===== config.mk =====
export PLATFORM = ihp-sg13g2
export DESIGN_NAME = btn_event
export DESIGN_NICKNAME = d
export VERILOG_FILES = /design/src/rtl/btn_event.sv
export SDC_FILE = /design/constraint.sdc
export NUM_CORES = 1
export LEC_CHECK = 0
export ABC_CLOCK_PERIOD_IN_PS = 1650
export BUFFER_PORTS_ARGS = -buffer_cell sg13g2_buf_2
export CAP_MARGIN = 20
export CORE_UTILIZATION = 50
export CTS_CLUSTER_SIZE = 7
export DETAILED_ROUTE_END_ITERATION = 10
export GPL_ROUTABILITY_DRIVEN = 1
export PLACE_DENSITY = 0.75
export SLEW_MARGIN = 40
export SYNTH_ARGS = -nofsm -noshare
export SYNTH_HDL_FRONTEND = slang
export SYNTH_SLANG_ARGS = --single-unit

===== constraint.sdc =====
create_clock -name sclk -period 1.65 [get_ports sclk]
set_input_delay 0.2475 -clock sclk [delete_from_list [all_inputs] [get_ports sclk]]
set_output_delay 0.2475 -clock sclk [all_outputs]
set_load 0.02 [all_outputs]

===== src/rtl/btn_event.sv =====
// btn_event: per-button event generator fed by debounced, sclk-synchronous
// button levels. Each button runs its own IDLE/HELD/REPEAT machine and hold
// timer, and produces registered single-cycle event pulses.
//
// Ports
//   sclk       system clock, rising edge
//   resetn     asynchronous active-low reset
//   btn_in     debounced button levels, 1 = pressed
//   press_o    1-cycle pulse on press
//   short_o    1-cycle pulse on release before the long threshold
//   long_o     1-cycle pulse when the hold reaches LONG_CYCLES
//   rpt_o      1-cycle pulse every REPEAT_CYCLES after long_o while held
//   release_o  1-cycle pulse on every release
//   held_o     level, button machine is not IDLE
//
// state  | meaning
// IDLE   | button released, waiting for a press
// HELD   | pressed, timing towards the long-press threshold
// REPEAT | long press reached, emitting auto-repeat pulses
//
// The hold timer is a down-counter loaded with (period-1) and compared
// against zero; a press sampled on edge e0 loads LONG_CYCLES-1, so the
// terminal count is seen on edge e(LONG_CYCLES).

module btn_event #(
   parameter int WIDTH         = 4,
   parameter int LONG_CYCLES   = 50_000_000,
   parameter int REPEAT_CYCLES = 10_000_000,
   parameter int CNT_W         = 27
) (
   input  logic             sclk,
   input  logic             resetn,
   input  logic [WIDTH-1:0] btn_in,
   output logic [WIDTH-1:0] press_o,
   output logic [WIDTH-1:0] short_o,
   output logic [WIDTH-1:0] long_o,
   output logic [WIDTH-1:0] rpt_o,
   output logic [WIDTH-1:0] release_o,
   output logic [WIDTH-1:0] held_o
);

   if (CNT_W < 1 || CNT_W > 62) begin : g_bad_cnt_w
      $fatal(1, "btn_event: CNT_W out of range");
   end
   if (LONG_CYCLES < 2 || 64'(LONG_CYCLES) >= (64'd1 << CNT_W)) begin : g_bad_long
      $fatal(1, "btn_event: LONG_CYCLES out of range");
   end
   if (REPEAT_CYCLES < 1 || 64'(REPEAT_CYCLES) >= (64'd1 << CNT_W)) begin : g_bad_repeat
      $fatal(1, "btn_event: REPEAT_CYCLES out of range");
   end

   typedef enum logic [1:0] {
      IDLE   = 2'd0,
      HELD   = 2'd1,
      REPEAT = 2'd2
   } state_t;

   localparam logic [CNT_W-1:0] LONG_LOAD   = CNT_W'(LONG_CYCLES - 1);
   localparam logic [CNT_W-1:0] REPEAT_LOAD = CNT_W'(REPEAT_CYCLES - 1);
   localparam logic [CNT_W-1:0] CNT_ZERO    = '0;
   localparam logic [CNT_W-1:0] CNT_ONE     = CNT_W'(1);

   for (genvar i = 0; i < WIDTH; i++) begin : g_btn
      state_t           state;
      state_t           nxt_state;
      logic [CNT_W-1:0] cnt;
      logic [CNT_W-1:0] nxt_cnt;
      logic             press_q,   nxt_press;
      logic             short_q,   nxt_short;
      logic             long_q,    nxt_long;
      logic             rpt_q,     nxt_rpt;
      logic             release_q, nxt_release;
      logic             tc;

      assign tc = (cnt == CNT_ZERO);

      always_ff @(posedge sclk or negedge resetn) begin
         if (!resetn) begin
            state     <= IDLE;
            cnt       <= '0;
            press_q   <= 1'b0;
            short_q   <= 1'b0;
            long_q    <= 1'b0;
            rpt_q     <= 1'b0;
            release_q <= 1'b0;
         end else begin
            state     <= nxt_state;
            cnt       <= nxt_cnt;
            press_q   <= nxt_press;
            short_q   <= nxt_short;
            long_q    <= nxt_long;
            rpt_q     <= nxt_rpt;
            release_q <= nxt_release;
         end
      end

      // Release is tested before the terminal count, so a release landing
      // on a threshold edge suppresses long/rpt.
      always_comb begin
         nxt_state = state;
         nxt_cnt   = cnt;
         case (state)
            IDLE: begin
               if (btn_in[i]) begin
                  nxt_state = HELD;
                  nxt_cnt   = LONG_LOAD;
               end
            end
            HELD: begin
               if (!btn_in[i]) begin
                  nxt_state = IDLE;
                  nxt_cnt   = '0;
               end else if (tc) begin
                  nxt_state = REPEAT;
                  nxt_cnt   = REPEAT_LOAD;
               end else begin
                  nxt_cnt   = cnt - CNT_ONE;
               end
            end
            REPEAT: begin
               if (!btn_in[i]) begin
                  nxt_state = IDLE;
                  nxt_cnt   = '0;
               end else if (tc) begin
                  nxt_cnt   = REPEAT_LOAD;
               end else begin
                  nxt_cnt   = cnt - CNT_ONE;
               end
            end
            default: begin
               nxt_state = IDLE;
               nxt_cnt   = '0;
            end
         endcase
      end

      always_comb begin
         nxt_press   = 1'b0;
         nxt_short   = 1'b0;
         nxt_long    = 1'b0;
         nxt_rpt     = 1'b0;
         nxt_release = 1'b0;
         case (state)
            IDLE: begin
               nxt_press = btn_in[i];
            end
            HELD: begin
               if (!btn_in[i]) begin
                  nxt_short   = 1'b1;
                  nxt_release = 1'b1;
               end else begin
                  nxt_long    = tc;
               end
            end
            REPEAT: begin
               if (!btn_in[i]) begin
                  nxt_release = 1'b1;
               end else begin
                  nxt_rpt     = tc;
               end
            end
            default: ;
         endcase
      end

      assign press_o[i]   = press_q;
      assign short_o[i]   = short_q;
      assign long_o[i]    = long_q;
      assign rpt_o[i]     = rpt_q;
      assign release_o[i] = release_q;
      assign held_o[i]    = (state != IDLE);
   end

endmodule


===== ihp-sg13g2_excerpts/config.mk =====
# Some lines of ihp-sg13g2/config.mk
# The design's config.mk overrides what is set with ?=.
export DONT_USE_CELLS += \
sg13g2_lgcp_1 \
sg13g2_sighold \
sg13g2_slgcp_1 \
sg13g2_dfrbp_2
export CORE_MARGIN ?= 17.5
export PLACE_DENSITY ?= 0.65
export MIN_ROUTING_LAYER    ?= Metal2
export MAX_ROUTING_LAYER    ?= Metal5

===== ihp-sg13g2_excerpts/tech.lef =====
# Some lines of ihp-sg13g2/lef/sg13g2_tech.lef
LAYER Metal2
  TYPE ROUTING ;
  DIRECTION VERTICAL ;
  PITCH 0.48 ;
  WIDTH 0.20 ;
END Metal2
LAYER Metal3
  TYPE ROUTING ;
  DIRECTION HORIZONTAL ;
  PITCH 0.42 ;
  WIDTH 0.20 ;
END Metal3
LAYER Metal4
  TYPE ROUTING ;
  DIRECTION VERTICAL ;
  PITCH 0.48 ;
  WIDTH 0.20 ;
END Metal4
LAYER Metal5
  TYPE ROUTING ;
  DIRECTION HORIZONTAL ;
  PITCH 0.42 ;
  WIDTH 0.20 ;
END Metal5
# Some lines of ihp-sg13g2/lef/sg13g2_stdcell.lef
SITE CoreSite
  CLASS CORE ;
  SIZE 0.48 BY 3.78 ;
END CoreSite

===== ihp-sg13g2_excerpts/setRC.tcl =====
# Some lines of ihp-sg13g2/setRC.tcl
# Resistance in kohm and capacitance in pF, per um of wire. Final timing uses extracted values instead.
set_layer_rc -layer Metal2 -resistance 2.53519E-03 -capacitance 1.69121E-04
set_layer_rc -layer Metal3 -resistance 1.54329E-03 -capacitance 1.82832E-04
set_layer_rc -layer Metal4 -resistance 6.31424E-04 -capacitance 1.66454E-04
set_layer_rc -layer Metal5 -resistance 6.84051E-04 -capacitance 8.57431E-05
set_wire_rc -signal -resistance 2.07259E-03 -capacitance 1.73072E-04
set_wire_rc -clock -resistance 2.48603E-03 -capacitance 1.44812E-04

===== ihp-sg13g2_excerpts/cells.lib =====
/* Excerpt of the cell library that the flow read, with its values unchanged. Cells: for some kinds
   of gate, the type with the most total area after synthesis of the first run. Some cells of the
   worst setup path after layout of the first run are included. Some of that path's arcs have their
   delay table, in full. The other tables are samples, cut to their first index points. Everything
   else is left out. */
/* ihp-sg13g2/lib/sg13g2_stdcell_typ_1p20V_25C.lib */
library (sg13g2_stdcell_typ_1p20V_25C) {
  delay_model : table_lookup;
  capacitive_load_unit (1,pf);
  leakage_power_unit : "1pW";
  time_unit : "1ns";
  voltage_unit : "1V";
  nom_temperature : 25;
  nom_voltage : 1.2;
  operating_conditions (sg13g2_stdcell_typ_1p20V_25C) {
    process : 1;
    temperature : 25;
    voltage : 1.2;
  }
  power_lut_template (POWER_7x7ds1) {
    variable_1 : input_transition_time;
    variable_2 : total_output_net_capacitance;
  }
  lu_table_template (TIMING_DELAY_7x7ds1) {
    variable_1 : input_net_transition;
    variable_2 : total_output_net_capacitance;
  }
  power_lut_template (passive_POWER_7x1ds1) {
    variable_1 : input_transition_time;
  }
  cell (sg13g2_buf_1) {
    area : 7.2576;
    cell_leakage_power : 110.317;
    pin (X) {
      direction : "output";
      function : "A";
    }
    pin (A) {
      direction : "input";
      capacitance : 0.00226339;
    }
  }
  cell (sg13g2_dfrbpq_1) {
    area : 48.9888;
    cell_leakage_power : 510.516;
    pin (Q) {
      direction : "output";
      function : "IQ";
    }
    pin (CLK) {
      direction : "input";
      capacitance : 0.00276968;
      internal_power () {
        rise_power (passive_POWER_7x1ds1) {
          index_1 ("0.0186, 0.0966");
          values ( \
            "0.0110468, 0.0106605" \
          );
        }
      }
    }
    pin (D) {
      direction : "input";
      capacitance : 0.00141962;
    }
    pin (RESET_B) {
      direction : "input";
      capacitance : 0.00508666;
    }
    ff (IQ,IQN) {
      clear : "RESET_B'";
      clocked_on : "CLK";
      next_state : "D";
    }
  }
  cell (sg13g2_inv_1) {
    area : 5.4432;
    pin (Y) {
      direction : "output";
      function : "!(A)";
      timing () {
        related_pin : "A";
        timing_sense : negative_unate;
        timing_type : combinational;
        cell_fall (TIMING_DELAY_7x7ds1) {
          index_1 ("0.0186, 0.0966, 0.174, 0.3294, 0.6408, 1.263, 2.5074");
          index_2 ("0.001, 0.0234, 0.039, 0.0648, 0.108, 0.18, 0.3");
          values ( \
            "0.0198838, 0.0721482, 0.106608, 0.163526, 0.258838, 0.417664, 0.68239", \
            "0.0396842, 0.11785, 0.155482, 0.21366, 0.309006, 0.467732, 0.732414", \
            "0.0504068, 0.151895, 0.196172, 0.259858, 0.357974, 0.517016, 0.781368", \
            "0.0639681, 0.20284, 0.259958, 0.33725, 0.447722, 0.613551, 0.87889", \
            "0.0825663, 0.278092, 0.355484, 0.457674, 0.59548, 0.788178, 1.07181", \
            "0.10692, 0.382434, 0.493138, 0.633677, 0.820791, 1.06594, 1.40599", \
            "0.138582, 0.518518, 0.678865, 0.883179, 1.1421, 1.4823, 1.92415" \
          );
        }
      }
    }
    pin (A) {
      direction : "input";
      capacitance : 0.00286745;
    }
  }
  cell (sg13g2_nand3_1) {
    area : 9.072;
    cell_leakage_power : 87.1848;
    pin (Y) {
      direction : "output";
      function : "!(A*B*C)";
    }
    pin (A) {
      direction : "input";
      capacitance : 0.00287977;
    }
    pin (B) {
      direction : "input";
      capacitance : 0.00300949;
    }
    pin (C) {
      direction : "input";
      capacitance : 0.00297917;
    }
  }
  cell (sg13g2_nor2_1) {
    area : 7.2576;
    pin (Y) {
      direction : "output";
      function : "!(A+B)";
      timing () {
        related_pin : "B";
        timing_sense : negative_unate;
        timing_type : combinational;
        cell_rise (TIMING_DELAY_7x7ds1) {
          index_1 ("0.0186, 0.0966, 0.174, 0.3294, 0.6408, 1.263, 2.5074");
          index_2 ("0.001, 0.0234, 0.039, 0.0648, 0.108, 0.18, 0.3");
          values ( \
            "0.0354437, 0.167884, 0.257977, 0.406183, 0.654438, 1.06774, 1.75696", \
            "0.0583183, 0.203188, 0.293381, 0.442158, 0.690831, 1.10461, 1.79402", \
            "0.0706742, 0.236449, 0.327929, 0.476635, 0.725244, 1.14, 1.82824", \
            "0.0875366, 0.294866, 0.395804, 0.54924, 0.798443, 1.21217, 1.90141", \
            "0.110238, 0.382659, 0.507416, 0.682432, 0.944948, 1.36212, 2.05097", \
            "0.139966, 0.503209, 0.664244, 0.885028, 1.19355, 1.64636, 2.34522", \
            "0.178398, 0.659607, 0.878351, 1.16965, 1.5666, 2.11326, 2.89652" \
          );
        }
      }
    }
    pin (A) {
      direction : "input";
      capacitance : 0.00304068;
    }
    pin (B) {
      direction : "input";
      capacitance : 0.00291906;
    }
  }
  cell (sg13g2_o21ai_1) {
    area : 9.072;
    cell_leakage_power : 126.64;
    pin (Y) {
      direction : "output";
      function : "!((A1+A2)*B1)";
      internal_power () {
        related_pin : "B1";
        rise_power (POWER_7x7ds1) {
          index_1 ("0.0186, 0.0966");
          index_2 ("0.001, 0.0234, 0.039");
          values ( \
            "0.00172614, 0.00224959, 0.00224182", \
            "0.00156982, 0.00200902, 0.00204874" \
          );
        }
      }
    }
    pin (A1) {
      direction : "input";
      capacitance : 0.00337155;
    }
    pin (A2) {
      direction : "input";
      capacitance : 0.0033406;
    }
    pin (B1) {
      direction : "input";
      capacitance : 0.00320963;
    }
  }
}

== Yosys cells after proc, flatten, opt, wreduce, memory -nomap -nowiden ==
Cells that the tools add are included.
W data, S select, Z words.

* Register bits after elaboration: 136
* Logic and storage cells: 136
* Bits of input ports: 6
* Output and inout port bits: 24

* Equality and inequality tests: 20
* Add/sub/neg operators: 4
* Mux-type cells: 64
* Reduce and logical (&&, ||, !) cells: 20

{| class="wikitable"
|+ Operators with widths
! cell !! number
|-
| $mux W27 || 12
|-
| $pmux W27 S2 || 4
|-
| $logic_not A27 Y1 || 4
|-
| $sub A27 B1 Y27 const B || 4
|-
| $mux W2 || 16
|-
| $mux W1 || 28
|-
| $pmux W2 S3 || 4
|-
| $ne A2 B2 Y1 const B || 8
|-
| $ne A3 B3 Y1 const B || 4
|-
| $reduce_and A3 Y1 || 4
|-
| $eq A2 B1 Y1 const B || 4
|-
| $eq A2 B2 Y1 const B || 4
|-
| $logic_not A2 Y1 || 4
|-
| $reduce_bool A2 Y1 || 4
|-
| $reduce_or A2 Y1 || 4
|}

== Depth between registers and ports, before layout ==
Gate-level depths: netlist of the first run.

* Depth in word-level cells: 4
* Gate-level depth with buffers: 9
* Depth with buffers taken out: 6

== Least setup slack after synthesis of the first run ==
Ideal clock, no wire load.

* Kind: flip-flop to flip-flop
* Start point: register g_btn[1].cnt[0]
* End point: register g_btn[1].cnt[11]
* Path buffers: 3
* Stages on the path, launching flop included: 9
* Setup slack: 326 ps
* Library setup time: 126 ps
* Data required time: 1524 ps
* Arrival time: 1198 ps
* Period minus slack after synthesis: 1324 ps
* Cells stage by stage: dfrbpq_1 -> buf_8 -> or4_1 -> buf_4 -> nor4_2 -> and4_1 -> buf_8 -> or4_1 -> nand3_1

* Word-level cells in the longest chain between the ends: 4
* Elaborated cells between the ends (all ways): 5
* Classes of those cells: add/sub (1); mux (3); reduce/logical (1)

{| class="wikitable"
|+ RTL lines
! what !! line !! text
|-
| start: declaration || 66 || <nowiki>logic [CNT_W-1:0] cnt;</nowiki>
|-
| start signal: assignment || 88 || <nowiki>cnt <= nxt_cnt;</nowiki>
|-
| $sub A27 B1 Y27 / $logic_not A27 Y1 (equally long branches) || 117, 127, 75 ||
|-
| $mux W27 (*) || 113, 124 ||
|-
| $mux W27 (*) || 121 || <nowiki>if (!btn_in[i]) begin</nowiki>
|-
| $pmux W27 S2 (*) || 102 || <nowiki>case (state)</nowiki>
|}

Mark *: on every way between the ends. The rest lies on a longest branch, timed or not.
A chain may end at the register's enable or synchronous reset.

== Worst setup path in the final report of the first run ==
* Start point: register g_btn[3].state[1]
* End point: output port held_o[3]

* Word-level cells in the longest chain between the ends: 1

{| class="wikitable"
|+ RTL lines
! what !! line !! text
|-
| start: declaration || 64 || <nowiki>state_t state;</nowiki>
|-
| start signal: assignment || 87 || <nowiki>state <= nxt_state;</nowiki>
|-
| $reduce_bool A2 Y1 || 171 || <nowiki>assign held_o[i] = (state != IDLE);</nowiki>
|-
| end: declaration || 39 || <nowiki>output logic [WIDTH-1:0] held_o</nowiki>
|}

Every way passes these cells.

== Cells and area after synthesis of the first run, for the excerpt's cell types ==
{| class="wikitable"
|+ Cells by type
! cell !! number !! area of all instances (um2)
|-
| dfrbpq_1 || 136 || 6662.5
|-
| o21ai_1 || 131 || 1188.4
|-
| nand3_1 || 74 || 671.3
|-
| buf_1 || 81 || 587.9
|-
| nor2_1 || 59 || 428.2
|-
| inv_1 || 50 || 272.2
|-
| other types (25) || 413 || 4395.3
|-
| all cells || 944 || 14205.8
|}

== Worst setup path after layout of the first run, arc by arc ==
Loads are pin plus wire capacitance. Wire resistance can move a delay away from a plain table lookup.

* Kind: flip-flop to output port
* Launch clock arrival: 0.3633 ns

{| class="wikitable"
|+ Arcs
! cell !! timing arc !! edge in and out !! wire delay to the input (ns) !! input slew (ns) !! fanout !! output load (pF) !! cell delay (ns) !! output arrival (ns)
|-
| dfrbpq_1 || CLK->Q || rise->fall || 0.0000 || 0.0224 || 8 || 0.0339 || 0.2340 || 0.5974
|-
| nor2_1 || B->Y || fall->rise || 0.0002 || 0.1091 || 6 || 0.0249 || 0.2172 || 0.8148
|-
| inv_1 || A->Y || rise->fall || 0.0003 || 0.2194 || 4 || 0.0229 || 0.1638 || 0.9789
|-
| buf_1 || A->X || fall->fall || 0.0004 || 0.1218 || 7 || 0.0331 || 0.1704 || 1.1497
|-
| buf_2 || A->X || fall->fall || 0.0007 || 0.1086 || 1 || 0.0230 || 0.1311 || 1.2815
|}

* Arrival time: 1.2819 ns
* Data required time: 1.4025 ns
* Setup slack: 0.1206 ns

==> impl_metrics.tcl, run 1 <==
set metrics [dict create \
    outcome "finished, violations left" \
    failed_checks "max-fanout violations" \
    rsz0062_at_grt "false" \
    grt_max_degree 17 \
    rows 44 \
    synth.avg_cell_area_um2 15.0 \
    routed_wl_mm 25.1 \
    cts.htree.levels 5 \
    hold_path_end "g_btn[3].short_q" \
    hp-class "input port to register" \
    antenna_found_initial 0 \
    io_buffers 29 \
    slew_headroom 0.845 \
    cp_data_arrival_time_ns 1.28 \
    yosysSeqAreaShare 0.469 \
    place_ws_ns 0.172 \
    synth_cells 944 \
    synth_area_um2 14200 \
    antenna_cells 0 \
    setup-violations-final 0 \
    cp_max_fo 8 \
    via_per_inst 6.80 \
    cp.required_ns 1.40 \
    yosysWarningCount 1 \
    post-route-drc-count 0 \
    setup_slack_ns 0.121 \
    maxSlewViolCount 0 \
    drive_gt1_frac 0.0900 \
    syn-num-nets 950 \
    hold_start "btn_in[3]" \
    reg2regPathDepth 6 \
    place_congestion 0.454 \
    criticalPathCategory "register to primary output" \
    ir_worst_vdd_uv 12600 \
    dr.pass1.iters 4 \
    design_area_um2 15800 \
    cp_cell_sequence "nor2_1 -> inv_1 -> buf_1 -> buf_2" \
    ys_types 31 \
    placed_cell_area_um2 14200 \
    hold_viol_final 0 \
    dieArea_um2 41400 \
    slowest_delay_ns 0.23 \
    r2r_start "g_btn[0].cnt[5]" \
    finalNetCount 1011 \
    ctsLongestPathBuffers 3 \
    synth_largest_area_cell "dfrbpq_1" \
    drtAntennaViolNets 0 \
    post-route-period-util 0.927 \
    dr_wl_metal3_mm 11.2 \
    cts_tree "done" \
    fin_skew_ns 0.00772 \
    cts_buffers 49 \
    final_cell_mix "dfrbpq_1, o21ai_1, buf_1" \
    ys_seq_elements 136 \
    initial_core_util 0.508 \
    grt_overflow 0 \
    start_kind "register" \
    tightest_slew_ns 0.388 \
    rr_endpoint "g_btn[0].cnt[25]" \
    die_y_um 204 \
    power_density_nw_per_um2 606 \
    postCtsResizedCells 0 \
    grt_pass1_vias 6668 \
    setup_tns_ns 0 \
    min_path_cells 2 \
    grt_use_total 0.0810 \
    well_tap_count 0 \
    final_common_cell "dfrbpq_1" \
    synth_area_leaders "dfrbpq_1, o21ai_1, nand3_1, buf_1, nand2_1" \
    r2r_slack_ns 0.14 \
    post-cts-setup-buffers 0 \
    dr.first_iter.drc_count 375 \
    yosysTopAreaCellShare 0.469 \
    coreArea_um2 27900 \
    cts_num_sinks 136 \
    clk_latency_ns 0.37 \
    drv_cap 0 \
    wl_metal2_mm 13.2 \
    cts_hold_buf 0 \
    grt_pass1_wl_mm 40.6 \
    route.metal4.wl_um 667 \
    wl_per_cell_um 24.8 \
    dpl.hpwl_mm 17.7 \
    crit_slowest_cell "dfrbpq_1" \
    clk_pin_slew_ns 0.02 \
    cp-end-kind "primary output" \
    fin_crit_ns 1.53 \
    num_vias 6871 \
    io-pin-count 30 \
    power_leakage_uw 0.861 \
    cts_root_buf "buf_8" \
    fmax_mhz 654 \
    syn_to_final_growth_pct 11.0 \
    drv_fanout 1 \
    fp.dieW_um 204 \
]
==> synthesized netlist by cell type <==
cell	n
xnor2_1	10
and3_1	9
buf_4	7
buf_1	81
mux2_1	3
buf_8	3
and2_1	20
nand3b_1	15
a221oi_1	1
xor2_1	12
a21o_1	17
a22oi_1	26
nand2_1	66
or3_1	9
nor2_1	59
nor2b_1	15
inv_1	50
nand3_1	74
nor4_2	7
or2_1	11
nand4_1	19
nor3_2	2
nor3_1	38
nand2b_1	18
buf_2	16
o21ai_1	131
dfrbpq_1	136
a21oi_1	42
nor4_1	24
and4_1	4
or4_1	19
==> through the flow <==
stage / instances / utilization / hold WS (ns) / total power [uW]
finish: 1011 / 0.564 / 0.0921 / 9560
detailed placement: 954 / 0.509 / 0.257 / 5480
global placement: 954 / 0.509 / 0.258 / 5470
floorplan: 944 / - / 0.246 / 5320
CTS: 1011 / 0.564 / 0.0798 / 9580
global route: 1011 / 0.564 / 0.0751 / 9850
==> worst max-delay path: cells and delay by family (launching register included) <==
kind	cells	cell delay [ns]
flops	1	0.23
simple gates	1	0.22
buf+inv	3	0.46
==> per-layer routing <==
metal | vias to the layer above | share of wire | GRT usage
Metal1 | 3518 | - | -
Metal5 | - | 0 | 0
Metal2 | 3185 | 0.53 | 0.203
Metal4 | 0 | 0.027 | 0
Metal3 | 168 | 0.45 | 0.129
==> cell type report <==
class                      instances  area, um^2
clock buffer                      49        1500
clock inverter                     8        43.5
fill                            1485       12200
inverter                          50         272
multi-input combinational        651        6370
sequential                       136        6660
timing repair buffer             117         914
==> flip-flops by register name, summed over array words and instances (netlist names) <==
register	flops
g_btn.cnt	108
g_btn.state	8
g_btn.long_q	4
g_btn.press_q	4
g_btn.release_q	4
g_btn.rpt_q	4
g_btn.short_q	4
==> how the worst max path moves through the flow <==
stage                            from          endpoint  slack (ns)  cells past startpoint
floorplan             g_btn[1].cnt[0]  g_btn[1].cnt[11]        0.33                      8
global placement      g_btn[3].cnt[0]  g_btn[3].cnt[19]        0.24                      7
detailed placement    g_btn[3].cnt[0]  g_btn[3].cnt[19]        0.17                      7
CTS                 g_btn[3].state[1]         held_o[3]        0.11                      4
global route        g_btn[3].state[1]         held_o[3]      0.0004                      4
finish              g_btn[3].state[1]         held_o[3]        0.12                      4
==> cell families (layout without fill, tap and decap cells) <==
kind of cell	Yosys count	in the layout	share of synthesized area
and+or+nand+nor	409	409	0.275
AOI/OAI and AO/OA	217	217	0.147
buffers and inverters	157	224	0.0829
DFF	136	136	0.469
xor gates and xnor gates	22	22	0.0225
muxes	3	3	0.00383
==> report_power, final <==
group	switching, uW	internal [uW]
clock	1200	2880
combinational	367	238
sequential	181	4680
No activity file was read; power rests on OpenSTA's default activity.
==> inputs of run 2 (changes only) <==
--- a/config.mk
+++ b/config.mk
@@ -5,7 +5,8 @@
 export SDC_FILE = /design/constraint.sdc
 export NUM_CORES = 1
 export LEC_CHECK = 0
-export ABC_CLOCK_PERIOD_IN_PS = 1650
+export ABC_AREA = 0
+export ABC_CLOCK_PERIOD_IN_PS = 1600
 export BUFFER_PORTS_ARGS = -buffer_cell sg13g2_buf_2
 export CAP_MARGIN = 20
 export CORE_UTILIZATION = 50
==> constraint.sdc (replaced) <==
create_clock -name sclk -period 1.6 [get_ports sclk]
set_input_delay 0.24 -clock sclk [delete_from_list [all_inputs] [get_ports sclk]]
set_output_delay 0.24 -clock sclk [all_outputs]
set_load 0.02 [all_outputs]
==> impl_metrics.tcl, run 2 (synthesis results as in run 1) <==
set metrics [dict create \
    well_tap_count 0 \
    ctsLongestPathBuffers 3 \
    fmax_mhz 681 \
    drive_gt1_frac 0.0921 \
    reg_top3 "g_btn.cnt x108, g_btn.state x8" \
    io-pin-count 30 \
    final_common_cell "dfrbpq_1" \
    final_cell_mix "dfrbpq_1, o21ai_1, buf_1" \
    crit_path_frequent_cell "or4_1" \
    n_fill_cell 1508 \
    drv_fanout 1 \
    cts_hold_buf 0 \
    seq_area_um2 6660 \
    largest_reg_flops 108 \
    slew_headroom 0.862 \
    ir_worst_vdd_uv 10900 \
    top_register "g_btn.cnt" \
    finalNetCount 1010 \
    clk_pin_slew_ns 0.02 \
    cp_data_arrival_time_ns 1.71 \
    utilization 0.564 \
    coreArea_um2 27900 \
    grt_overflow 0 \
    post-cts-setup-buffers 0 \
    start_kind "register" \
    die_y_um 204 \
    power_leakage_uw 0.856 \
    clk_latency_ns 0.37 \
    cts_buffers 49 \
    cts_num_sinks 136 \
    cts_root_buf "buf_8" \
    route.metal4.wl_um 894 \
    fp.dieW_um 204 \
    rsz0062_at_grt "false" \
    antenna_found_initial 0 \
    dr.first_iter.drc_count 397 \
    min_path_cells 2 \
    crit_slowest_cell "or4_1" \
    fin_skew_ns 0.0101 \
    cp_max_fo 8 \
    wl_per_cell_um 25.2 \
    antenna_cells 0 \
    rows 44 \
    hp-class "input port to register" \
    outcome "finished, violations left" \
    drv_cap 0 \
    hold_viol_final 0 \
    via_per_inst 6.87 \
    wl_metal2_mm 13.3 \
    multi_input_area_um2 6370 \
    num_vias 6934 \
    post-route-period-util 0.917 \
    criticalPathCategory "register to register" \
    initial_core_util 0.508 \
    maxSlewViolCount 0 \
    dr_wl_metal3_mm 11.2 \
    dpl.hpwl_mm 17.9 \
    grt_pass1_vias 6722 \
    cts.htree.levels 5 \
    dr.pass1.iters 5 \
    cp_cell_sequence "or4_1 -> or4_1 -> nor3_1 -> or2_1 -> nand3_1" \
    grt_max_degree 17 \
    fin_crit_ns 1.47 \
    dieArea_um2 41400 \
    syn_to_final_growth_pct 10.9 \
    grt_pass1_wl_mm 40.9 \
    cp-end-kind "register" \
    setup_tns_ns 0 \
    reg2regPathDepth 5 \
    failed_checks "max-fanout violations" \
    io_buffers 29 \
    cts_tree "done" \
    power_density_nw_per_um2 628 \
    tightest_slew_ns 0.347 \
    drtAntennaViolNets 0 \
    grt_use_total 0.0817 \
    post-route-drc-count 0 \
    postCtsResizedCells 0 \
    routed_wl_mm 25.4 \
    place_congestion 0.462 \
    slowest_delay_ns 0.33 \
    cp.required_ns 1.84 \
    setup-violations-final 0 \
]
[run 2: cell count changes in the layout (fill, tap and decap cells not counted), sizes merged]
| cell | change |
|---|---|
| buf | -1 |
[run 2: layout make-up]
cell class / instances / share of cell area
clock buffer: 49 / 0.0955
clock inverter: 8 / 0.00276
inverter: 50 / 0.0173
multi-input combinational: 651 / 0.404
sequential: 136 / 0.423
timing repair buffer: 116 / 0.0573
[run 2: worst paths after layout]
path                             startpoint          endpoint  slack [ns]
hold / removal                    btn_in[3]  g_btn[3].short_q        0.09
hold reg to reg            g_btn[0].cnt[26]  g_btn[0].cnt[26]        0.27
setup reg to reg            g_btn[1].cnt[0]  g_btn[1].cnt[14]        0.13
setup / recovery            g_btn[1].cnt[0]  g_btn[1].cnt[14]        0.13
min in group asynchronous            resetn  g_btn[3].cnt[13]        0.28
max in group asynchronous            resetn   g_btn[2].cnt[8]        0.93
[run 2: per-layer routing]
layer   track usage  share of wire  vias to the layer above
Metal1            -              -                     3512
Metal2        0.205           0.52                     3224
Metal3        0.129           0.44                      198
Metal4     0.000861          0.035                        0
Metal5            0              0                        -
[run 2: report_power, final]
part	internal, uW	switching, uW
clock	2970	1280
combinational	247	383
sequential	4830	185
[run 2: metrics by stage]
| step | cells | total power, uW | worst slack (ns) | hold WS (ns) | instance area (um^2) |
|---|---|---|---|---|---|
| after floorplan | 944 | 5490 | 0.276 | 0.246 | 14200 |
| after global placement | 953 | 5640 | 0.196 | 0.260 | 14200 |
| after detailed placement | 953 | 5660 | 0.150 | 0.257 | 14200 |
| after CTS | 1010 | 9920 | 0.0451 | 0.0759 | 15800 |
| after global routing | 1010 | 10200 | 0.00317 | 0.0687 | 15800 |
| final | 1010 | 9900 | 0.132 | 0.0924 | 15800 |
[run 2: critical path, delay by kind of cell (launching register included)]
kind	cells	cell delay (ns)
and+or+nand+nor	5	1.12
DFF	1	0.21
==> inputs of run 3 (changes only) <==
--- a/config.mk
+++ b/config.mk
@@ -9,11 +9,11 @@
 export ABC_CLOCK_PERIOD_IN_PS = 1600
 export BUFFER_PORTS_ARGS = -buffer_cell sg13g2_buf_2
 export CAP_MARGIN = 20
-export CORE_UTILIZATION = 50
+export CORE_UTILIZATION = 55
 export CTS_CLUSTER_SIZE = 7
 export DETAILED_ROUTE_END_ITERATION = 10
 export GPL_ROUTABILITY_DRIVEN = 1
-export PLACE_DENSITY = 0.75
+export PLACE_DENSITY = 0.81
 export SLEW_MARGIN = 40
 export SYNTH_ARGS = -nofsm -noshare
 export SYNTH_HDL_FRONTEND = slang
==> impl_metrics.tcl, run 3 (synthesis results as in run 1) <==
set metrics [dict create \
    cts_num_sinks 136 \
    cts_root_buf "buf_8" \
    use_metal2 0.226 \
    dr.first_iter.drc_count 480 \
    syn_to_final_growth_pct 11.5 \
    drv_cap 0 \
    design_area_um2 15800 \
    slew_headroom 0.862 \
    cp.required_ns 1.84 \
    hold_viol_final 0 \
    ctsLongestPathBuffers 3 \
    cts.htree.levels 5 \
    ir_worst_vdd_uv 13300 \
    cts_buffers 49 \
    outcome "finished, violations left" \
    antenna_found_initial 0 \
    power_leakage_uw 0.708 \
    cp-end-kind "register" \
    use_metal4 0.000811 \
    finalNetCount 1019 \
    setup_tns_ns 0 \
    antenna_cells 0 \
    place_ws_ns 0.168 \
    reg2regPathDepth 5 \
    grt_overflow 0 \
    dr.pass1.iters 4 \
    grt_use_total 0.0882 \
    setup-violations-final 0 \
    fin_hold_ws_ns 0.173 \
    drv_fanout 1 \
    r2r_start "g_btn[1].cnt[1]" \
    io-pin-count 30 \
    worstSetupPathDepth 5 \
    fin_skew_ns 0.0299 \
    failed_checks "max-fanout violations" \
    startpoint "g_btn[1].cnt[1]" \
    rr_endpoint "g_btn[1].cnt[25]" \
    reg_top3 "g_btn.cnt x108, g_btn.state x8" \
    drive_gt1_frac 0.0952 \
    crit_path_frequent_cell "or4_1" \
    grt_pass1_wl_mm 41.0 \
    drtAntennaViolNets 0 \
    dpl.hpwl_mm 17.8 \
    initial_core_util 0.558 \
    tightest_slew_ns 0.345 \
    hp-class "input port to register" \
    gr-usage-metal3 0.136 \
    die_y_um 196 \
    cp_data_arrival_time_ns 1.70 \
    cp_max_fo 8 \
    rows 42 \
    cts_tree "done" \
    endpoint "g_btn[1].cnt[25]" \
    place_congestion 0.475 \
    power_density_nw_per_um2 622 \
    crit_slowest_cell "or4_1" \
    hold_start "btn_in[1]" \
    final_cell_mix "dfrbpq_1, o21ai_1, buf_1" \
    start_kind "register" \
    dieArea_um2 38300 \
    path_delay_family "simple AND/OR/NAND/NOR gates" \
    well_tap_count 0 \
    routed_wl_mm 25.0 \
    largest_reg_flops 108 \
    grt_max_degree 17 \
    top_register "g_btn.cnt" \
    fin_crit_ns 1.46 \
    setup_slack_ns 0.139 \
    rsz0062_at_grt "false" \
    r2r_slack_ns 0.14 \
    worst-path-buf-inv 0 \
    placed_cell_area_um2 14300 \
    maxSlewViolCount 0 \
    clk_pin_slew_ns 0.02 \
    slowest_delay_ns 0.34 \
    num_vias 6905 \
    via_per_inst 6.78 \
    clk_latency_ns 0.39 \
    fmax_mhz 684 \
    fp.dieW_um 196 \
    final_common_cell "dfrbpq_1" \
    wl_per_cell_um 24.5 \
    post-route-period-util 0.913 \
    utilization 0.623 \
    coreArea_um2 25500 \
    io_buffers 29 \
    cp_cell_sequence "or4_1 -> or4_1 -> nor4_2 -> nand4_1 -> nand3_1" \
    grt.busiest_layer "Metal2" \
    post-route-drc-count 0 \
    criticalPathCategory "register to register" \
    grt_pass1_vias 6678 \
]
## run 3: cell count changes in the layout (fill, tap and decap cells not counted)
cell,previous run,this run
buf_8,33,34
nor2_2,1,0
buf_4,0,1
buf_2,34,37
nor2_1,58,59
buf_1,82,86
## run 3: worst min path at each step
stage | depth (start not counted) | to | slack (ns)
after floorplan | 2 | g_btn[0].cnt[26] | 0.25
after global placement | 2 | g_btn[0].cnt[26] | 0.26
after detailed placement | 2 | g_btn[0].cnt[26] | 0.26
after CTS | 3 | g_btn[1].state[1] | 0.14
after global routing | 3 | g_btn[2].release_q | 0.14
final | 3 | g_btn[1].state[1] | 0.17
## run 3: tightest hold or removal path, stage by stage
cell	delay, ns
buf_2	0.07
inv_1	0.12
nor2_1	0.07
## run 3: layout make-up
type	count	area, um^2
fill	1264	9610
sequential	136	6660
multi-input combinational	651	6370
clock buffer	49	1500
timing repair buffer	125	998
inverter	50	272
clock inverter	8	43.5
## run 3: per-layer routing
layer | vias to the layer above | wire (um)
Metal2 | 3135 | 12900
Metal5 | - | 9
Metal3 | 242 | 10900
Metal4 | 2 | 1130
Metal1 | 3526 | -
## run 3: stage by stage
step	cells	power, uW
6_report	1019	9860
5_1_grt	1019	10200
4_1_cts	1017	9870
3_5_place_dp	960	5660
3_3_place_gp	960	5640
2_1_floorplan	944	5490
## run 3: repair_timing
item | 4_1_cts | 5_1_grt
hold buffers | 0 | 0
setup buffers | 0 | 2
gates resized for setup | 0 | 0
endpoints found under the setup margin | 0 | 1
## run 3: power breakdown
part | total, uW | switching, uW | internal (uW)
logic | 634 | 383 | 250
clock network | 4210 | 1240 | 2980
registers | 5020 | 186 | 4830
